--- config.mk ---
export PLATFORM = asap7
export DESIGN_NAME = regfile_wb_arbiter_flat
export DESIGN_NICKNAME = d
export VERILOG_FILES = /design/src/rtl/regfile_wb_arbiter_if.sv /design/src/rtl/regfile_wb_arbiter.sv /design/src/flat_wrapper.sv
export SDC_FILE = /design/constraint.sdc
export NUM_CORES = 1
export LEC_CHECK = 0
export BUFFER_PORTS_ARGS = -buffer_cell BUFx3_ASAP7_75t_R
export CORE_MARGIN = 2
export CORE_UTILIZATION = 30
export CORNER = BC
export DETAILED_ROUTE_END_ITERATION = 8
export HOLD_SLACK_MARGIN = 12.0
export PLACE_DENSITY = 0.64
export SYNTH_ARGS = -nofsm -noshare
export SYNTH_HDL_FRONTEND = slang
export SYNTH_SLANG_ARGS = --single-unit
--- constraint.sdc ---
# times in ps, capacitances in fF
create_clock -name clock -period 303 [get_ports clock]
set_input_delay 45.45 -clock clock [delete_from_list [all_inputs] [get_ports clock]]
set_output_delay 45.45 -clock clock [all_outputs]
set_load 1 [all_outputs]
--- src/rtl/regfile_wb_arbiter_if.sv ---
`default_nettype none
// ---------------------------------------------------------------------------
// Module : regfile_wb_arbiter_if
// Brief  : Writeback request, scoreboard and register-file write-port bundle.
// Rev    : 1.0
// ---------------------------------------------------------------------------
interface regfile_wb_arbiter_if #(
    parameter int DATA_W = 32,
    parameter int ADDR_W = 5,
    parameter int NREG   = 32
);
    logic              alu_valid;
    logic              alu_ready;
    logic [ADDR_W-1:0] alu_addr;
    logic [DATA_W-1:0] alu_data;
    logic              mem_valid;
    logic              mem_ready;
    logic [ADDR_W-1:0] mem_addr;
    logic [DATA_W-1:0] mem_data;
    logic              rsv_en;
    logic [ADDR_W-1:0] rsv_addr;
    logic [ADDR_W-1:0] chk_addra;
    logic [ADDR_W-1:0] chk_addrb;
    logic              hazard_a;
    logic              hazard_b;
    logic              enc;
    logic [ADDR_W-1:0] addrc;
    logic [DATA_W-1:0] datac;
    logic [NREG-1:0]   busy;

    modport slave (
        input  alu_valid, alu_addr, alu_data,
        input  mem_valid, mem_addr, mem_data,
        input  rsv_en, rsv_addr, chk_addra, chk_addrb,
        output alu_ready, mem_ready, hazard_a, hazard_b,
        output enc, addrc, datac, busy
    );

    modport master (
        output alu_valid, alu_addr, alu_data,
        output mem_valid, mem_addr, mem_data,
        output rsv_en, rsv_addr, chk_addra, chk_addrb,
        input  alu_ready, mem_ready, hazard_a, hazard_b,
        input  enc, addrc, datac, busy
    );
endinterface
`default_nettype wire

--- src/rtl/regfile_wb_arbiter.sv ---
`default_nettype none
// ---------------------------------------------------------------------------
// Module : regfile_wb_arbiter
// Brief  : Round-robin ALU/load writeback arbiter with pending-write scoreboard.
// Rev    : 1.0
// ---------------------------------------------------------------------------
module regfile_wb_arbiter #(
    parameter int DATA_W = 32,
    parameter int ADDR_W = 5,
    parameter int NREG   = 32
) (
    input  wire                   clock,
    input  wire                   reset,
    regfile_wb_arbiter_if.slave   bus
);
    localparam logic c_GNT_ALU = 1'b0;
    localparam logic c_GNT_MEM = 1'b1;

    logic              r_last_grant;
    logic              r_enc;
    logic [ADDR_W-1:0] r_addrc;
    logic [DATA_W-1:0] r_datac;
    logic [NREG-1:0]   r_busy;

    logic              w_grant_alu;
    logic              w_grant_mem;
    logic              w_xfer;
    logic [ADDR_W-1:0] w_xfer_addr;
    logic [DATA_W-1:0] w_xfer_data;
    logic              w_wr_en;
    logic [NREG-1:0]   w_clr_mask;
    logic [NREG-1:0]   w_set_mask;
    logic [NREG-1:0]   w_busy_next;
    logic              w_inflight_a;
    logic              w_inflight_b;

    // On a tie the requester that did not win last time is served.
    always_comb begin
        w_grant_alu = 1'b0;
        w_grant_mem = 1'b0;
        if (!reset) begin
            w_grant_alu = bus.alu_valid && (!bus.mem_valid || (r_last_grant == c_GNT_MEM));
            w_grant_mem = bus.mem_valid && (!bus.alu_valid || (r_last_grant == c_GNT_ALU));
        end
    end

    always_comb begin
        w_xfer      = w_grant_alu || w_grant_mem;
        w_xfer_addr = w_grant_alu ? bus.alu_addr : bus.mem_addr;
        w_xfer_data = w_grant_alu ? bus.alu_data : bus.mem_data;
        w_wr_en     = w_xfer && (w_xfer_addr != '0);
    end

    // Set is applied after clear so a new reservation survives a same-edge writeback.
    always_comb begin
        w_clr_mask  = '0;
        w_set_mask  = '0;
        if (w_xfer) begin
            w_clr_mask = NREG'(1) << w_xfer_addr;
        end
        if (bus.rsv_en && (bus.rsv_addr != '0)) begin
            w_set_mask = NREG'(1) << bus.rsv_addr;
        end
        w_busy_next = ((r_busy & ~w_clr_mask) | w_set_mask) & ~NREG'(1);
    end

    always_ff @(posedge clock or posedge reset) begin
        if (reset) begin
            r_last_grant <= c_GNT_MEM;
            r_enc        <= 1'b0;
            r_addrc      <= '0;
            r_datac      <= '0;
            r_busy       <= '0;
        end else begin
            r_enc  <= w_wr_en;
            r_busy <= w_busy_next;
            if (w_xfer) begin
                r_last_grant <= w_grant_alu ? c_GNT_ALU : c_GNT_MEM;
            end
            if (w_wr_en) begin
                r_addrc <= w_xfer_addr;
                r_datac <= w_xfer_data;
            end
        end
    end

    // In-flight term: the register file has not committed the write yet.
    always_comb begin
        w_inflight_a = r_enc && (r_addrc == bus.chk_addra);
        w_inflight_b = r_enc && (r_addrc == bus.chk_addrb);
    end

    assign bus.alu_ready = w_grant_alu;
    assign bus.mem_ready = w_grant_mem;
    assign bus.hazard_a  = (bus.chk_addra != '0) && (r_busy[bus.chk_addra] || w_inflight_a);
    assign bus.hazard_b  = (bus.chk_addrb != '0) && (r_busy[bus.chk_addrb] || w_inflight_b);
    assign bus.enc       = r_enc;
    assign bus.addrc     = r_addrc;
    assign bus.datac     = r_datac;
    assign bus.busy      = r_busy;
endmodule
`default_nettype wire

--- src/flat_wrapper.sv ---
// flat-port wrapper written by rule: the top's interface ports become plain ports
module regfile_wb_arbiter_flat 
#(
    parameter int DATA_W = 32,
    parameter int ADDR_W = 5,
    parameter int NREG   = 32
)
  (clock, reset, bus_alu_valid, bus_alu_addr, bus_alu_data, bus_mem_valid, bus_mem_addr, bus_mem_data, bus_rsv_en, bus_rsv_addr, bus_chk_addra, bus_chk_addrb, bus_alu_ready, bus_mem_ready, bus_hazard_a, bus_hazard_b, bus_enc, bus_addrc, bus_datac, bus_busy);
  regfile_wb_arbiter_if #(.DATA_W(DATA_W), .ADDR_W(ADDR_W), .NREG(NREG)) bus_i ();
  input  wire clock;
  input  wire reset;
  input wire logic [$bits(bus_i.alu_valid)-1:0] bus_alu_valid;
  input wire logic [$bits(bus_i.alu_addr)-1:0] bus_alu_addr;
  input wire logic [$bits(bus_i.alu_data)-1:0] bus_alu_data;
  input wire logic [$bits(bus_i.mem_valid)-1:0] bus_mem_valid;
  input wire logic [$bits(bus_i.mem_addr)-1:0] bus_mem_addr;
  input wire logic [$bits(bus_i.mem_data)-1:0] bus_mem_data;
  input wire logic [$bits(bus_i.rsv_en)-1:0] bus_rsv_en;
  input wire logic [$bits(bus_i.rsv_addr)-1:0] bus_rsv_addr;
  input wire logic [$bits(bus_i.chk_addra)-1:0] bus_chk_addra;
  input wire logic [$bits(bus_i.chk_addrb)-1:0] bus_chk_addrb;
  output wire logic [$bits(bus_i.alu_ready)-1:0] bus_alu_ready;
  output wire logic [$bits(bus_i.mem_ready)-1:0] bus_mem_ready;
  output wire logic [$bits(bus_i.hazard_a)-1:0] bus_hazard_a;
  output wire logic [$bits(bus_i.hazard_b)-1:0] bus_hazard_b;
  output wire logic [$bits(bus_i.enc)-1:0] bus_enc;
  output wire logic [$bits(bus_i.addrc)-1:0] bus_addrc;
  output wire logic [$bits(bus_i.datac)-1:0] bus_datac;
  output wire logic [$bits(bus_i.busy)-1:0] bus_busy;
  assign bus_i.alu_valid = bus_alu_valid;
  assign bus_i.alu_addr = bus_alu_addr;
  assign bus_i.alu_data = bus_alu_data;
  assign bus_i.mem_valid = bus_mem_valid;
  assign bus_i.mem_addr = bus_mem_addr;
  assign bus_i.mem_data = bus_mem_data;
  assign bus_i.rsv_en = bus_rsv_en;
  assign bus_i.rsv_addr = bus_rsv_addr;
  assign bus_i.chk_addra = bus_chk_addra;
  assign bus_i.chk_addrb = bus_chk_addrb;
  assign bus_alu_ready = bus_i.alu_ready;
  assign bus_mem_ready = bus_i.mem_ready;
  assign bus_hazard_a = bus_i.hazard_a;
  assign bus_hazard_b = bus_i.hazard_b;
  assign bus_enc = bus_i.enc;
  assign bus_addrc = bus_i.addrc;
  assign bus_datac = bus_i.datac;
  assign bus_busy = bus_i.busy;
  regfile_wb_arbiter #(.DATA_W(DATA_W), .ADDR_W(ADDR_W), .NREG(NREG)) u_core (.clock(clock), .reset(reset), .bus(bus_i));
endmodule
# Yosys cells after proc, flatten, opt, wreduce, memory -nomap -nowiden
# Index checks and enable logic that the tools add are counted.
# W data, S select, Z words.
# word_totals
regBits	70
inputBits	94
out_inout_bits	74
wordCells	45
# op_classes
n_lt_le_gt_ge	2
eq_ne	2
shifts	2
muxes	11
n_bitwise	4
reduce_logical	19
# ops
op	count
$mux W32	3
$shl A1 B5 Y32 const A	2
$and A32 B32 Y32	1
$not A32 Y32	1
$or A32 B32 Y32	1
$reduce_bool A5 Y1	4
$lt A5 B6 Y1 const B	2
$bmux W1 S5	2
$eq A5 B5 Y1	2
$logic_and A1 B1 Y1	8
$logic_or A1 B1 Y1	5
$mux W1	5
$mux W5	1
$logic_not A1 Y1	2
$not A1 Y1	1

# Longest topological paths before layout
# Gate-level depths: netlist of the first run.
# logic_depth
depth_word	10
mapped_depth	10
ltp_nobuf	7

# Worst setup path after synthesis of the first run
# OpenSTA, ideal clock, no wires.
# synth_timing
kind	input-to-reg
startpoint	input reset
endpoint	register u_core.r_busy[31] (netlist: u_core.bus.busy[31])
arrival_ps	271.4
required_time_ps	297.3
path_slack_ps	25.8
stages	7
path_buffers	1
path_cell_list	INVx1 > BUFx2 > AND5x1 > AO21x1 > NAND2x1 > OR3x1 > AO32x1
# synth_between
elab_chain_cells	7
elab_cells_between_ends	9
classes_between	shift: 1; mux: 4; bitwise: 3; reduce/logical: 1
# synth_rtl
element	line	rtl
from (decl)	flat_wrapper.sv:11	input wire reset;
$mux W1	regfile_wb_arbiter.sv:41	if (!reset) begin
$mux W5	regfile_wb_arbiter.sv:49	w_xfer_addr = w_grant_alu ? bus.alu_addr : bus.mem_addr;
$shl A1 B5 Y32	regfile_wb_arbiter.sv:59	w_clr_mask = NREG'(1) << w_xfer_addr;
$mux W32 *	regfile_wb_arbiter.sv:58	if (w_xfer) begin
$not A32 Y32 *	regfile_wb_arbiter.sv:64	w_busy_next = ((r_busy & ~w_clr_mask) | w_set_mask) & ~NREG'(1);
$and A32 B32 Y32 *	regfile_wb_arbiter.sv:64	
$or A32 B32 Y32 *	regfile_wb_arbiter.sv:64	
net u_core.w_busy_next[31]	regfile_wb_arbiter.sv:33	logic [NREG-1:0] w_busy_next;
to (signal assigned)	regfile_wb_arbiter.sv:76	r_busy <= w_busy_next;
to (decl)	regfile_wb_arbiter.sv:23	logic [NREG-1:0] r_busy;
# The timed path passes the listed nets; every way through them passes the cells marked *.
# A chain may end at the register's enable or synchronous reset.

# Worst setup path after layout of the first run
# layout_timing
startpoint	register u_core.r_busy[6] (netlist: u_core.bus.busy[6])
endpoint	output bus_hazard_b
# layout_between
elab_chain_cells	4
# layout_rtl
element	line	rtl
$bmux W1 S5	regfile_wb_arbiter.sv:96	assign bus.hazard_b = (bus.chk_addrb != '0) && (r_busy[bus.chk_addrb] || w_inflight_b);
$mux W1 (implied by the code)	regfile_wb_arbiter.sv:96	
$logic_or A1 B1 Y1	regfile_wb_arbiter.sv:96	
$logic_and A1 B1 Y1	regfile_wb_arbiter.sv:96	
to (decl)	flat_wrapper.sv:25	output wire logic [$bits(bus_i.hazard_b)-1:0] bus_hazard_b;
# Every way passes these cells. The select of a mux whose other input is x is not followed.

==> results.md, run 1 <==
- Run status: complete, no violations
- Adder-cell share of the synthesized area: 0%
- Number of remaining DRC errors: 0
- Final worst path period need: 277.8 ps
- Post-detailed-route wirelength per cell: 2.523 um
- Relative slew margins: a little under two thirds
- Setup slack, reg-to-reg: around 37 ps
- Clock tree from TritonCTS: built
- Setup-failing EPs final: 0
- Post-route non-filler standard cell count: approximately 870
- Yosys Warn Count: 1
- Synth area leader: DFFASRHQNx1_ASAP7_75t_R
- Sequential area share after synthesis: between 30% and 40%
- Final Routed Wirelength: about 2200 um
- Clock tree sinks: 70
- Quantity of gates resized following cts: 0
- Synthesized area per cell: about 0.13 um2
- Post-layout net count: between 800 and 900
- Maximum number of buffers from clock root to sink: 2
- Final Slew Violations: 0
- Share of the synthesized area in the top cell type: a little under two fifths
- Maximum number of pins on one net before global-route repair: 42
- Share of synthesized cell area in and, or, nand and nor gates: between 10% and 20%
- Worst vdd rail ir drop: ~2.8 mV
- Largest family of logic cells by synthesized area: compound AO/OA/AOI/OAI gates
- Routed wire length on M3: slightly above 1000 um
- Upper clock frequency limit: 3599 MHz
- Number of fillers in the final layout: 1173
- Combined flip-flop and latch cell area: between 20 and 30 um2
- Hold Slack: 21.66 ps
- Reported max-cap violation count: 0
- Height of the chip: between 15 and 20 um
- Leakage dissipation: about 50 nW
- Setup Total Neg Slack: 0 ps
- Compound-Gate Fraction of Synth Area: a little under a third
- Die X-Extent: approximately 19 um
- Total number of H-tree levels: 3
- Area of the die: between 300 and 400 um2
- Layout Skew: 2.603 ps
- Gate Count Post-Synth: around 540
- Final global-route overflow total: 0
- Share of final-layout standard cells stronger than drive strength 1: 43.64%
- Later-pin clock latency in the skew report: about 47 ps
- Inst Count DP: between 800 and 900
- Clock transition at the register clock pins on the worst setup and hold paths after CTS: 19 ps
- Max Fanout on Critical Path: 4
- Number of design-rule violations left by the first detailed-router iteration: 236
- Tcrit/Tclk final: 91.69%
- Critical path class: flop to output port
- Buffers on Ports: 166
- Flip-flop and latch count after synthesis: 70
- Arr. time, crit path: roughly 230 ps
- Cells taking the most area after synthesis: DFFASRHQNx1_ASAP7_75t_R 38%, OA21x2_ASAP7_75t_R 7.6%, AO221x1_ASAP7_75t_R 7.3%
- Hold WC Path Type: primary input to flop
- Num ports: roughly 170
- Total vias in the final route: approximately 6100
- Overall Power: roughly 0.0014 W
- Hold violation count in the final report: 0
- Initial cell density of the core: between 30% and 40%
- Number of clock buffers inserted by TritonCTS: 9
- GRT Total Usage: roughly 6.9%
- CP Data Required Time: approximately 260 ps
- Number of nets still failing antenna checks after routing: 0
- Std-Cell Core Area: 225.3 um2
- Ant diodes: 0
- Synth Cell Area: around 70 um2
- Via count of the first global-routing pass: between 5000 and 6000
- Unrepaired setup endpoints after global routing: false
- Synth-to-Final Area Change: 29.00%
- Kind of end point of the critical path: output port
- Post-synthesis xor/xnor area fraction: 2.070%
- Area of the multi-input gates: between 30 and 40 um2
- Placement Rows: between 50 and 60
- Number of distinct library cells after synthesis: 33
- Wire length of the first global-routing pass: about 3200 um
- Total power divided by cell area: around 15000 nW/um2
- Post-DR vias/cell: 6.989
- Actual transition at the worst max-transition pin: 116.3 ps
- Length of the first detailed-routing pass in iterations: 4
- Last weighted congestion value of the routability-driven placer: around 0.57
- Hpwl dp: ~1700 um
- Worst setup slack before clock tree synthesis: between 30 and 40 ps
- Postcts setup bufs: 0
- Routed length on M2: ~750 um
- Slack of the critical path: 25.18 ps
- Root buffer selected by CTS: BUFx4_ASAP7_75t_R
- Amount of wire on M4 after detailed routing: ~170 um
- Hold buffer count at cts: 2
- CP startpoint kind: flop
layout make-up:
| class | count | share of cell area (%) |
|---|---|---|
| multi-input combinational | 341 | 40.06 |
| sequential | 70 | 29.50 |
| timing repair buffer | 175 | 16.99 |
| inverter | 91 | 4.506 |
| tap | 110 | 3.566 |
| tie | 71 | 3.452 |
| clock buffer | 11 | 1.540 |
| clock inverter | 4 | 0.3890 |
registers in the layout (all words and copies together), names as in the netlist:
register and count:
u_core.bus.datac 32, u_core.bus.addrc 5, u_core.r_last_grant 1, u_core.bus.busy 31, u_core.bus.enc 1
worst max-delay path, cell delays in order, from the launching register on:
cell                     delay (ps)
DFFASRHQNx1_ASAP7_75t_R          55
NAND2x1_ASAP7_75t_R               9
OA211x2_ASAP7_75t_R              26
OR3x1_ASAP7_75t_R                20
OA211x2_ASAP7_75t_R              25
AO221x1_ASAP7_75t_R              20
OA21x2_ASAP7_75t_R               17
BUFx3_ASAP7_75t_R                13
layer usage:
metal	share of wire, %	vias up	global-route usage [%]
M1	-	2238	-
M2	34	3262	13.92
M3	46	410	13.28
M4	7.7	179	1.990
M5	12	6	4.742
M6	0	6	0
M7	0	-	0
cells by family (layout without fill, tap and decap cells):
logic type	count (synthesis)	in the layout
AO/OA/AOI/OAI	183	183
XOR/XNOR	9	9
flip-flops	70	70
buffers and inverters	123	281
other	2	71
AND/OR/NAND/NOR	149	149
synth_stat cells (all sizes together):
master and count:
AOI21 3, AND3 23, NAND2 35, OR5 4, OAI22 9, AO31 1, AND4 8, OA211 26
OR3 22, INV 91, XOR2 9, AND5 2, OA21 52, BUF 32, TIEHI 1, AO221 35
DFFASRHQN 70, TIELO 1, OR4 4, AO21 31, NOR2 1, AO32 1, OR2 5, AND2 45
OAI21 25
through the flow:
step / instance area [um2] / utilization [%]
2_1_floorplan: 72.75 / -
3_3_place_gp: 88.08 / 39.09
3_5_place_dp: 88.08 / 39.09
4_1_cts: 89.96 / 39.92
5_1_grt: 89.96 / 39.92
6_report: 89.96 / 39.92
path summary, 6_finish.rpt:
| check | cells after the start | startpoint | end |
|---|---|---|---|
| max in group asynchronous | 3 | reset | u_core.r_last_grant |
| min reg2reg | 1 | u_core.bus.busy[1] | u_core.bus.busy[1] |
| min in group asynchronous | 3 | reset | u_core.bus.datac[25] |
| max reg2reg | 7 | u_core.r_last_grant | u_core.bus.datac[2] |
| min | 3 | bus_alu_data[11] | u_core.bus.datac[11] |
| max | 7 | u_core.bus.busy[6] | bus_hazard_b |
layout by cell type, fill, tap and decap left out, types with 4 or more instances in the layout:
| cell | n |
|---|---|
| AND2x2_ASAP7_75t_R | 44 |
| AND3x1_ASAP7_75t_R | 23 |
| AND4x1_ASAP7_75t_R | 8 |
| AO21x1_ASAP7_75t_R | 31 |
| AO221x1_ASAP7_75t_R | 35 |
| BUFx3_ASAP7_75t_R | 173 |
| BUFx4_ASAP7_75t_R | 9 |
| DFFASRHQNx1_ASAP7_75t_R | 70 |
| INVx1_ASAP7_75t_R | 88 |
| NAND2x1_ASAP7_75t_R | 34 |
| OA211x2_ASAP7_75t_R | 26 |
| OA21x2_ASAP7_75t_R | 52 |
| OAI21x1_ASAP7_75t_R | 25 |
| OAI22x1_ASAP7_75t_R | 9 |
| OR2x2_ASAP7_75t_R | 5 |
| OR3x1_ASAP7_75t_R | 21 |
| OR4x1_ASAP7_75t_R | 4 |
| OR5x1_ASAP7_75t_R | 4 |
| TIEHIx1_ASAP7_75t_R | 70 |
| XOR2x2_ASAP7_75t_R | 9 |
power breakdown:
part	internal [W]	switching [W]	total [W]
Sequential	0.000437	0.0000764	0.000513
Combinational	0.000336	0.000265	0.000600
Clock	0.000124	0.000134	0.000258
Total	0.000896	0.000475	0.00137
Power figures use the tool's default switching activity.
==> inputs of run 2 (changes only) <==
--- a/config.mk
+++ b/config.mk
@@ -10,8 +10,10 @@
 export CORE_UTILIZATION = 30
 export CORNER = BC
 export DETAILED_ROUTE_END_ITERATION = 8
+export GPL_TIMING_DRIVEN = 0
 export HOLD_SLACK_MARGIN = 12.0
 export PLACE_DENSITY = 0.64
+export REMOVE_ABC_BUFFERS = 1
 export SYNTH_ARGS = -nofsm -noshare
 export SYNTH_HDL_FRONTEND = slang
 export SYNTH_SLANG_ARGS = --single-unit
==> results.md, run 2 (synthesis gave the netlist of run 1 again) <==
- Run status: complete, no violations
- Placement Cell Area: between 80 and 90 um2
- Length of the first detailed-routing pass in iterations: 4
- Clock tree sinks: 70
- Final global-route overflow total: 0
- Worst Setup EP: u_core.bus.addrc[1]
- Hold violation count in the final report: 0
- Total vias in the final route: around 6000
- Total number of H-tree levels: 3
- Slowest stage delay, CP: between 40 and 50 ps
- Number of cells on the worst reg-to-reg path: 8
- Cell-by-cell trace of the critical path: AND2x4, OR3x4, CKINVDCx8, OAI21x1, AO31x2, NAND2x2, BUFx6f, OA21x2
- Critical path class: flop to flop
- Number of clock buffers inserted by TritonCTS: 9
- Commonest cells after routing, fill and taps aside: 169 x BUFx3_ASAP7_75t_R, 88 x INVx1_ASAP7_75t_R, 70 x DFFASRHQNx1_ASAP7_75t_R, 70 x TIEHIx1_ASAP7_75t_R, 52 x OA21x2_ASAP7_75t_R
- Hold Slack: 15.53 ps
- Leading cell type in the layout, fill and taps excluded: BUFx3_ASAP7_75t_R
- Via count of the first global-routing pass: between 5000 and 6000
- Post-detailed-route wirelength per cell: between 2 and 3 um
- Last weighted congestion value of the routability-driven placer: between 0.5 and 0.6
- Post-layout net count: 854
- R2r startpoint: u_core.r_last_grant
- Slack of the critical path: roughly 9.5 ps
- Critical path startpoint: u_core.r_last_grant
- Relative slew margins: approximately 35%
- Worst setup slack before clock tree synthesis: -110.3 ps
- Total power divided by cell area: about 15000 nW/um2
- Utilization of the core after routing: between 40% and 50%
- Maximum number of pins on one net before global-route repair: 43
- Arr. time, crit path: about 330 ps
- Area of the die: approximately 370 um2
- Number of design-rule violations left by the first detailed-router iteration: roughly 190
- Setup slack, reg-to-reg: between 9 and 10 ps
- CP max stage cell: OR3x4_ASAP7_75t_R
- Ant diodes: 0
- Buffers on Ports: approximately 170
- Wire length of the first global-routing pass: between 3000 and 4000 um
- Layout Skew: approximately 2.6 ps
- CP startpoint kind: flop
- Height of the chip: between 15 and 20 um
- Later-pin clock latency in the skew report: around 46 ps
- Maximum number of buffers from clock root to sink: 2
- Synth-to-Final Area Change: 30.46%
- Post-route non-filler standard cell count: approximately 880
- Root buffer selected by CTS: BUFx4_ASAP7_75t_R
- Initial cell density of the core: 30.95%
- Die X-Extent: 19.25 um
- Final Routed Wirelength: between 2000 and 2500 um
- Final Slew Violations: 0
- Setup-failing EPs final: 0
- Final worst path period need: between 200 and 300 ps
- Share of final-layout standard cells stronger than drive strength 1: 43.79%
- Inst Count DP: 850
- Actual transition at the worst max-transition pin: 206.4 ps
- Std-Cell Core Area: roughly 230 um2
- Max Fanout on Critical Path: 37
- Number of remaining DRC errors: 0
- Upper clock frequency limit: ~3400 MHz
- Hold WC Path Type: primary input to flop
- Reported max-cap violation count: 0
- Largest register FFs: 32
- Tcrit/Tclk final: a little over nine tenths
- Post-DR vias/cell: between 7 and 8
- Leakage dissipation: between 40 and 50 nW
- Kind of end point of the critical path: flop
- Clock tree from TritonCTS: built
- Placement Rows: 55
- Number of nets still failing antenna checks after routing: 0
- GRT Total Usage: 7.036%
- Num ports: approximately 170
- Final instance area: about 91 um2
- CP Data Required Time: between 300 and 400 ps
- Worst flop-to-flop path endpoint: u_core.bus.addrc[1]
- Worst vdd rail ir drop: ~2.9 mV
- Hpwl dp: roughly 1700 um
- Clock transition at the register clock pins on the worst setup and hold paths after CTS: between 15 and 20 ps
- Start point of the worst hold path: bus_rsv_addr[1]
[run 2: changes by cell type in the layout (fill, tap and decap cells not counted), moves of 2 or more]
cell,previous run,this run
BUFx2_ASAP7_75t_R,2,4
INVx3_ASAP7_75t_R,3,1
AO31x2_ASAP7_75t_R,1,3
BUFx3_ASAP7_75t_R,173,169
[run 2: routing by layer]
metal  wire [um]  track usage (%)  up-vias
M3           999            13.18      396
M7             0                0        -
M1             -                -     2250
M6             0                0        4
M2           798            14.41     3338
M5           262            5.003        4
M4           195            2.180      168
[run 2: metrics by stage]
stage / power [W] / setup TNS [ps]
final: 0.001368 / 0
after detailed placement: 0.001122 / -3995
after global placement: 0.001120 / -15940
after global routing: 0.001419 / -0.01657
after CTS: 0.001377 / 0
after floorplan: 0.0008745 / -8422
[run 2: where the power goes]
group          switching [W]  total [W]  leakage [nW]  internal, W
combinational       0.000269   0.000607          39.5     0.000338
clock               0.000126   0.000250          1.33     0.000124
sequential         0.0000737   0.000511          8.60     0.000437
[run 2: worst min-delay path by stage]
stage,slack (ps),cells after the start,end
3_3_place_gp,40,1,u_core.bus.busy[1]
4_1_cts,13,2,u_core.bus.busy[31]
2_1_floorplan,38,1,u_core.bus.busy[30]
5_1_grt,12,2,u_core.bus.busy[31]
6_report,16,2,u_core.bus.busy[31]
3_5_place_dp,40,1,u_core.bus.busy[30]
[run 2: critical path: cells and delay by family, from the launching register on]
family / cells / cell delay (ps)
DFF: 1 / 46
buffers and inverters: 2 / 38
and+or+nand+nor: 3 / 85
AOI/OAI and AO/OA: 3 / 87
[run 2: repair_timing]
action / 4_1_cts / 5_1_grt
endpoints found under the hold margin: 0 / 1
endpoints found under the setup margin: 39 / 36
setup buffers: 4 / 0
pin swaps: 3 / 2
hold buffers: 0 / 1
gates cloned: 3 / 1
gates resized for setup: 5 / 1
[run 2: area by class of cell]
class,count,area [um2]
fill,1232,134.4
multi-input combinational,345,36.79
sequential,70,26.54
timing repair buffer,172,15.32
inverter,91,4.301
tap,110,3.208
tie,71,3.106
clock buffer,14,1.545
clock inverter,2,0.1750
==> inputs of run 3 (changes only) <==
--- a/config.mk
+++ b/config.mk
@@ -12,7 +12,7 @@
 export DETAILED_ROUTE_END_ITERATION = 8
 export GPL_TIMING_DRIVEN = 0
 export HOLD_SLACK_MARGIN = 12.0
-export PLACE_DENSITY = 0.64
+export PLACE_DENSITY = 0.65
 export REMOVE_ABC_BUFFERS = 1
 export SYNTH_ARGS = -nofsm -noshare
 export SYNTH_HDL_FRONTEND = slang
==> constraint.sdc (replaced) <==
# times in ps, capacitances in fF
create_clock -name clock -period 260 [get_ports clock]
set_input_delay 39 -clock clock [delete_from_list [all_inputs] [get_ports clock]]
set_output_delay 39 -clock clock [all_outputs]
set_load 1 [all_outputs]
==> results.md, run 3 (synthesis gave the netlist of run 1 again) <==
- Final Slew Violations: 0
- Num ports: about 170
- Maximum number of pins on one net before global-route repair: 44
- Leakage dissipation: between 50 and 60 nW
- Length of the first detailed-routing pass in iterations: 4
- CP startpoint kind: flop
- Kind of end point of the critical path: output port
- Max Fanout on Critical Path: 3
- Area of the multi-input gates: 37.47 um2
- Later-pin clock latency in the skew report: between 40 and 50 ps
- Number of buffers and inverters on the critical path: 1
- Total number of H-tree levels: 3
- Unrepaired setup endpoints after global routing: true
- Via count of the first global-routing pass: between 5000 and 6000
- Ant diodes: 0
- Upper clock frequency limit: 3761 MHz
- Relative slew margins: between 60% and 70%
- Die X-Extent: between 15 and 20 um
- Last weighted congestion value of the routability-driven placer: roughly 0.56
- Number of clock buffers inserted by TritonCTS: 9
- Tcrit/Tclk final: 102.3%
- Number of fillers in the final layout: about 1200
- Area of the die: 370.4 um2
- Clock transition at the register clock pins on the worst setup and hold paths after CTS: 16 ps
- Slack of the critical path: -5.909 ps
- Critical path class: flop to output port
- Failing checks: setup timing
- Total vias in the final route: roughly 6100
- Share of final-layout standard cells stronger than drive strength 1: 45.72%
- Std-Cell Core Area: ~230 um2
- Total power divided by cell area: 17810 nW/um2
- Worst vdd rail ir drop: 3.799 mV
- Hold Slack: 13.59 ps
- Clock tree sinks: 70
- Height of the chip: about 19 um
- Final Routed Wirelength: between 2000 and 2500 um
- Count of cell instances traversed by the critical path: 7
- Actual transition at the worst max-transition pin: around 120 ps
- Run status: finished, violations left
- Post-layout net count: 884
- GRT Total Usage: under 10%
- Largest register FFs: 32
- Initial cell density of the core: a little under a third
- Root buffer selected by CTS: BUFx4_ASAP7_75t_R
- Wire length of the first global-routing pass: ~3300 um
- Number of remaining DRC errors: 0
- Post-DR vias/cell: just under 7
- Arr. time, crit path: 227 ps
- Dominant delay contributor by cell family on the critical path: compound AO/OA/AOI/OAI gates
- Reported max-cap violation count: 0
- Number of design-rule violations left by the first detailed-router iteration: between 150 and 200
- Hold WC Path Type: primary input to asynchronous set/reset pin
- Placement Rows: 55
- Hold violation count in the final report: 0
- Utilization of the core after routing: between 40% and 50%
- Leading cell type in the layout, fill and taps excluded: BUFx3_ASAP7_75t_R
- Slowest stage delay, CP: roughly 50 ps
- Final worst path period need: roughly 270 ps
- Number of nets still failing antenna checks after routing: 0
- Hpwl dp: 1680 um
- Layout Skew: between 2 and 3 ps
- Final global-route overflow total: 0
- Synth-to-Final Area Change: 35.10%
- Commonest cells after routing, fill and taps aside: 192 x BUFx3_ASAP7_75t_R, 88 x INVx1_ASAP7_75t_R, 70 x DFFASRHQNx1_ASAP7_75t_R, 70 x TIEHIx1_ASAP7_75t_R, 52 x OA21x2_ASAP7_75t_R
- Number of cells on the worst reg-to-reg path: 7
- Post-route non-filler standard cell count: 904
- Cell seen most often among critical-path stages: OA211x2_ASAP7_75t_R
- Inst Count DP: 850
- Combined flip-flop and latch cell area: ~27 um2
- Post-detailed-route wirelength per cell: about 2.5 um
- Cell-by-cell trace of the critical path: NAND2x1, OA211x2, OR3x1, OA211x2, AO221x1, OA21x2, BUFx3
- Clock tree from TritonCTS: built
- Maximum number of buffers from clock root to sink: 2
- CP max stage cell: DFFASRHQNx1_ASAP7_75t_R
- Buffers on Ports: roughly 170
- Setup-failing EPs final: 2
- CP Data Required Time: between 200 and 250 ps
## run 3: changes by cell type in the layout (fill, tap and decap cells not counted), moves of 2 or more
cell	change
AO31x2_ASAP7_75t_R	+2
BUFx2_ASAP7_75t_R	-2
BUFx3_ASAP7_75t_R	+23
BUFx6f_ASAP7_75t_R	+2
INVx3_ASAP7_75t_R	+3
INVx4_ASAP7_75t_R	-2
## run 3: metal layers
metal	vias up	global-route usage [%]	wire length, um
M7	-	0	0
M5	4	4.154	233
M4	153	2.455	206
M6	4	0	0
M2	3247	14.74	794
M1	2319	-	-
M3	404	14.39	1064
## run 3: layout make-up
cell class / instances / share of cell area [%]
clock buffers: 13 / 1.842
inverters: 91 / 4.581
clock inverters: 2 / 0.1548
tie cells: 71 / 3.296
flip-flops and latches: 70 / 28.16
multi-input cells: 349 / 39.77
well taps: 110 / 3.405
repair buffers: 198 / 18.79
## run 3: report_power, final
part | leakage [nW] | total, W | internal, W | switching [W]
clock network | 1.54 | 0.000316 | 0.000172 | 0.000144
registers | 8.60 | 0.000585 | 0.000509 | 0.0000756
logic | 41.8 | 0.000777 | 0.000438 | 0.000338
total | 51.9 | 0.00168 | 0.00112 | 0.000558
## run 3: final timing paths
| path | startpoint | end | slack [ps] |
|---|---|---|---|
| max | u_core.bus.busy[6] | bus_hazard_b | -6 |
| min | reset | u_core.bus.datac[4] | 14 |
| max reg2reg | u_core.r_last_grant | u_core.bus.datac[10] | 13 |
| min reg2reg | u_core.bus.busy[30] | u_core.bus.busy[30] | 40 |
| max in group asynchronous | reset | u_core.bus.busy[22] | 181 |
| min in group clock | bus_alu_data[19] | u_core.bus.datac[19] | 16 |
## run 3: what timing repair did
item	4_1_cts	5_1_grt
gates resized for setup	7	0
setup buffers	22	7
cloned	6	2
pin swaps	21	4
hold buffers	2	0
setup endpoints to repair	66	34
endpoints found under the hold margin	1	0
## run 3: worst reg2reg max path, stage by stage, from the launching register on
cell	delay (ps)
DFFASRHQNx1_ASAP7_75t_R	46
BUFx3_ASAP7_75t_R	21
NAND2x1_ASAP7_75t_R	21
AND3x1_ASAP7_75t_R	30
OAI21x1_ASAP7_75t_R	44
NAND2x2_ASAP7_75t_R	30
BUFx6f_ASAP7_75t_R	22
OA21x2_ASAP7_75t_R	20
## run 3: through the flow
stage | setup TNS [ps] | cell area [um2] | total power [W] | setup slack, ps
floorplan | -10996 | 69.72 | 0.001019 | -215.6
global placement | -18323 | 87.45 | 0.001307 | -353.4
detailed placement | -6234 | 87.79 | 0.001307 | -154.4
CTS | -8.007 | 93.08 | 0.001680 | -7.323
global route | -21.82 | 94.22 | 0.001737 | -13.96
finish | -6.086 | 94.22 | 0.001678 | -5.909
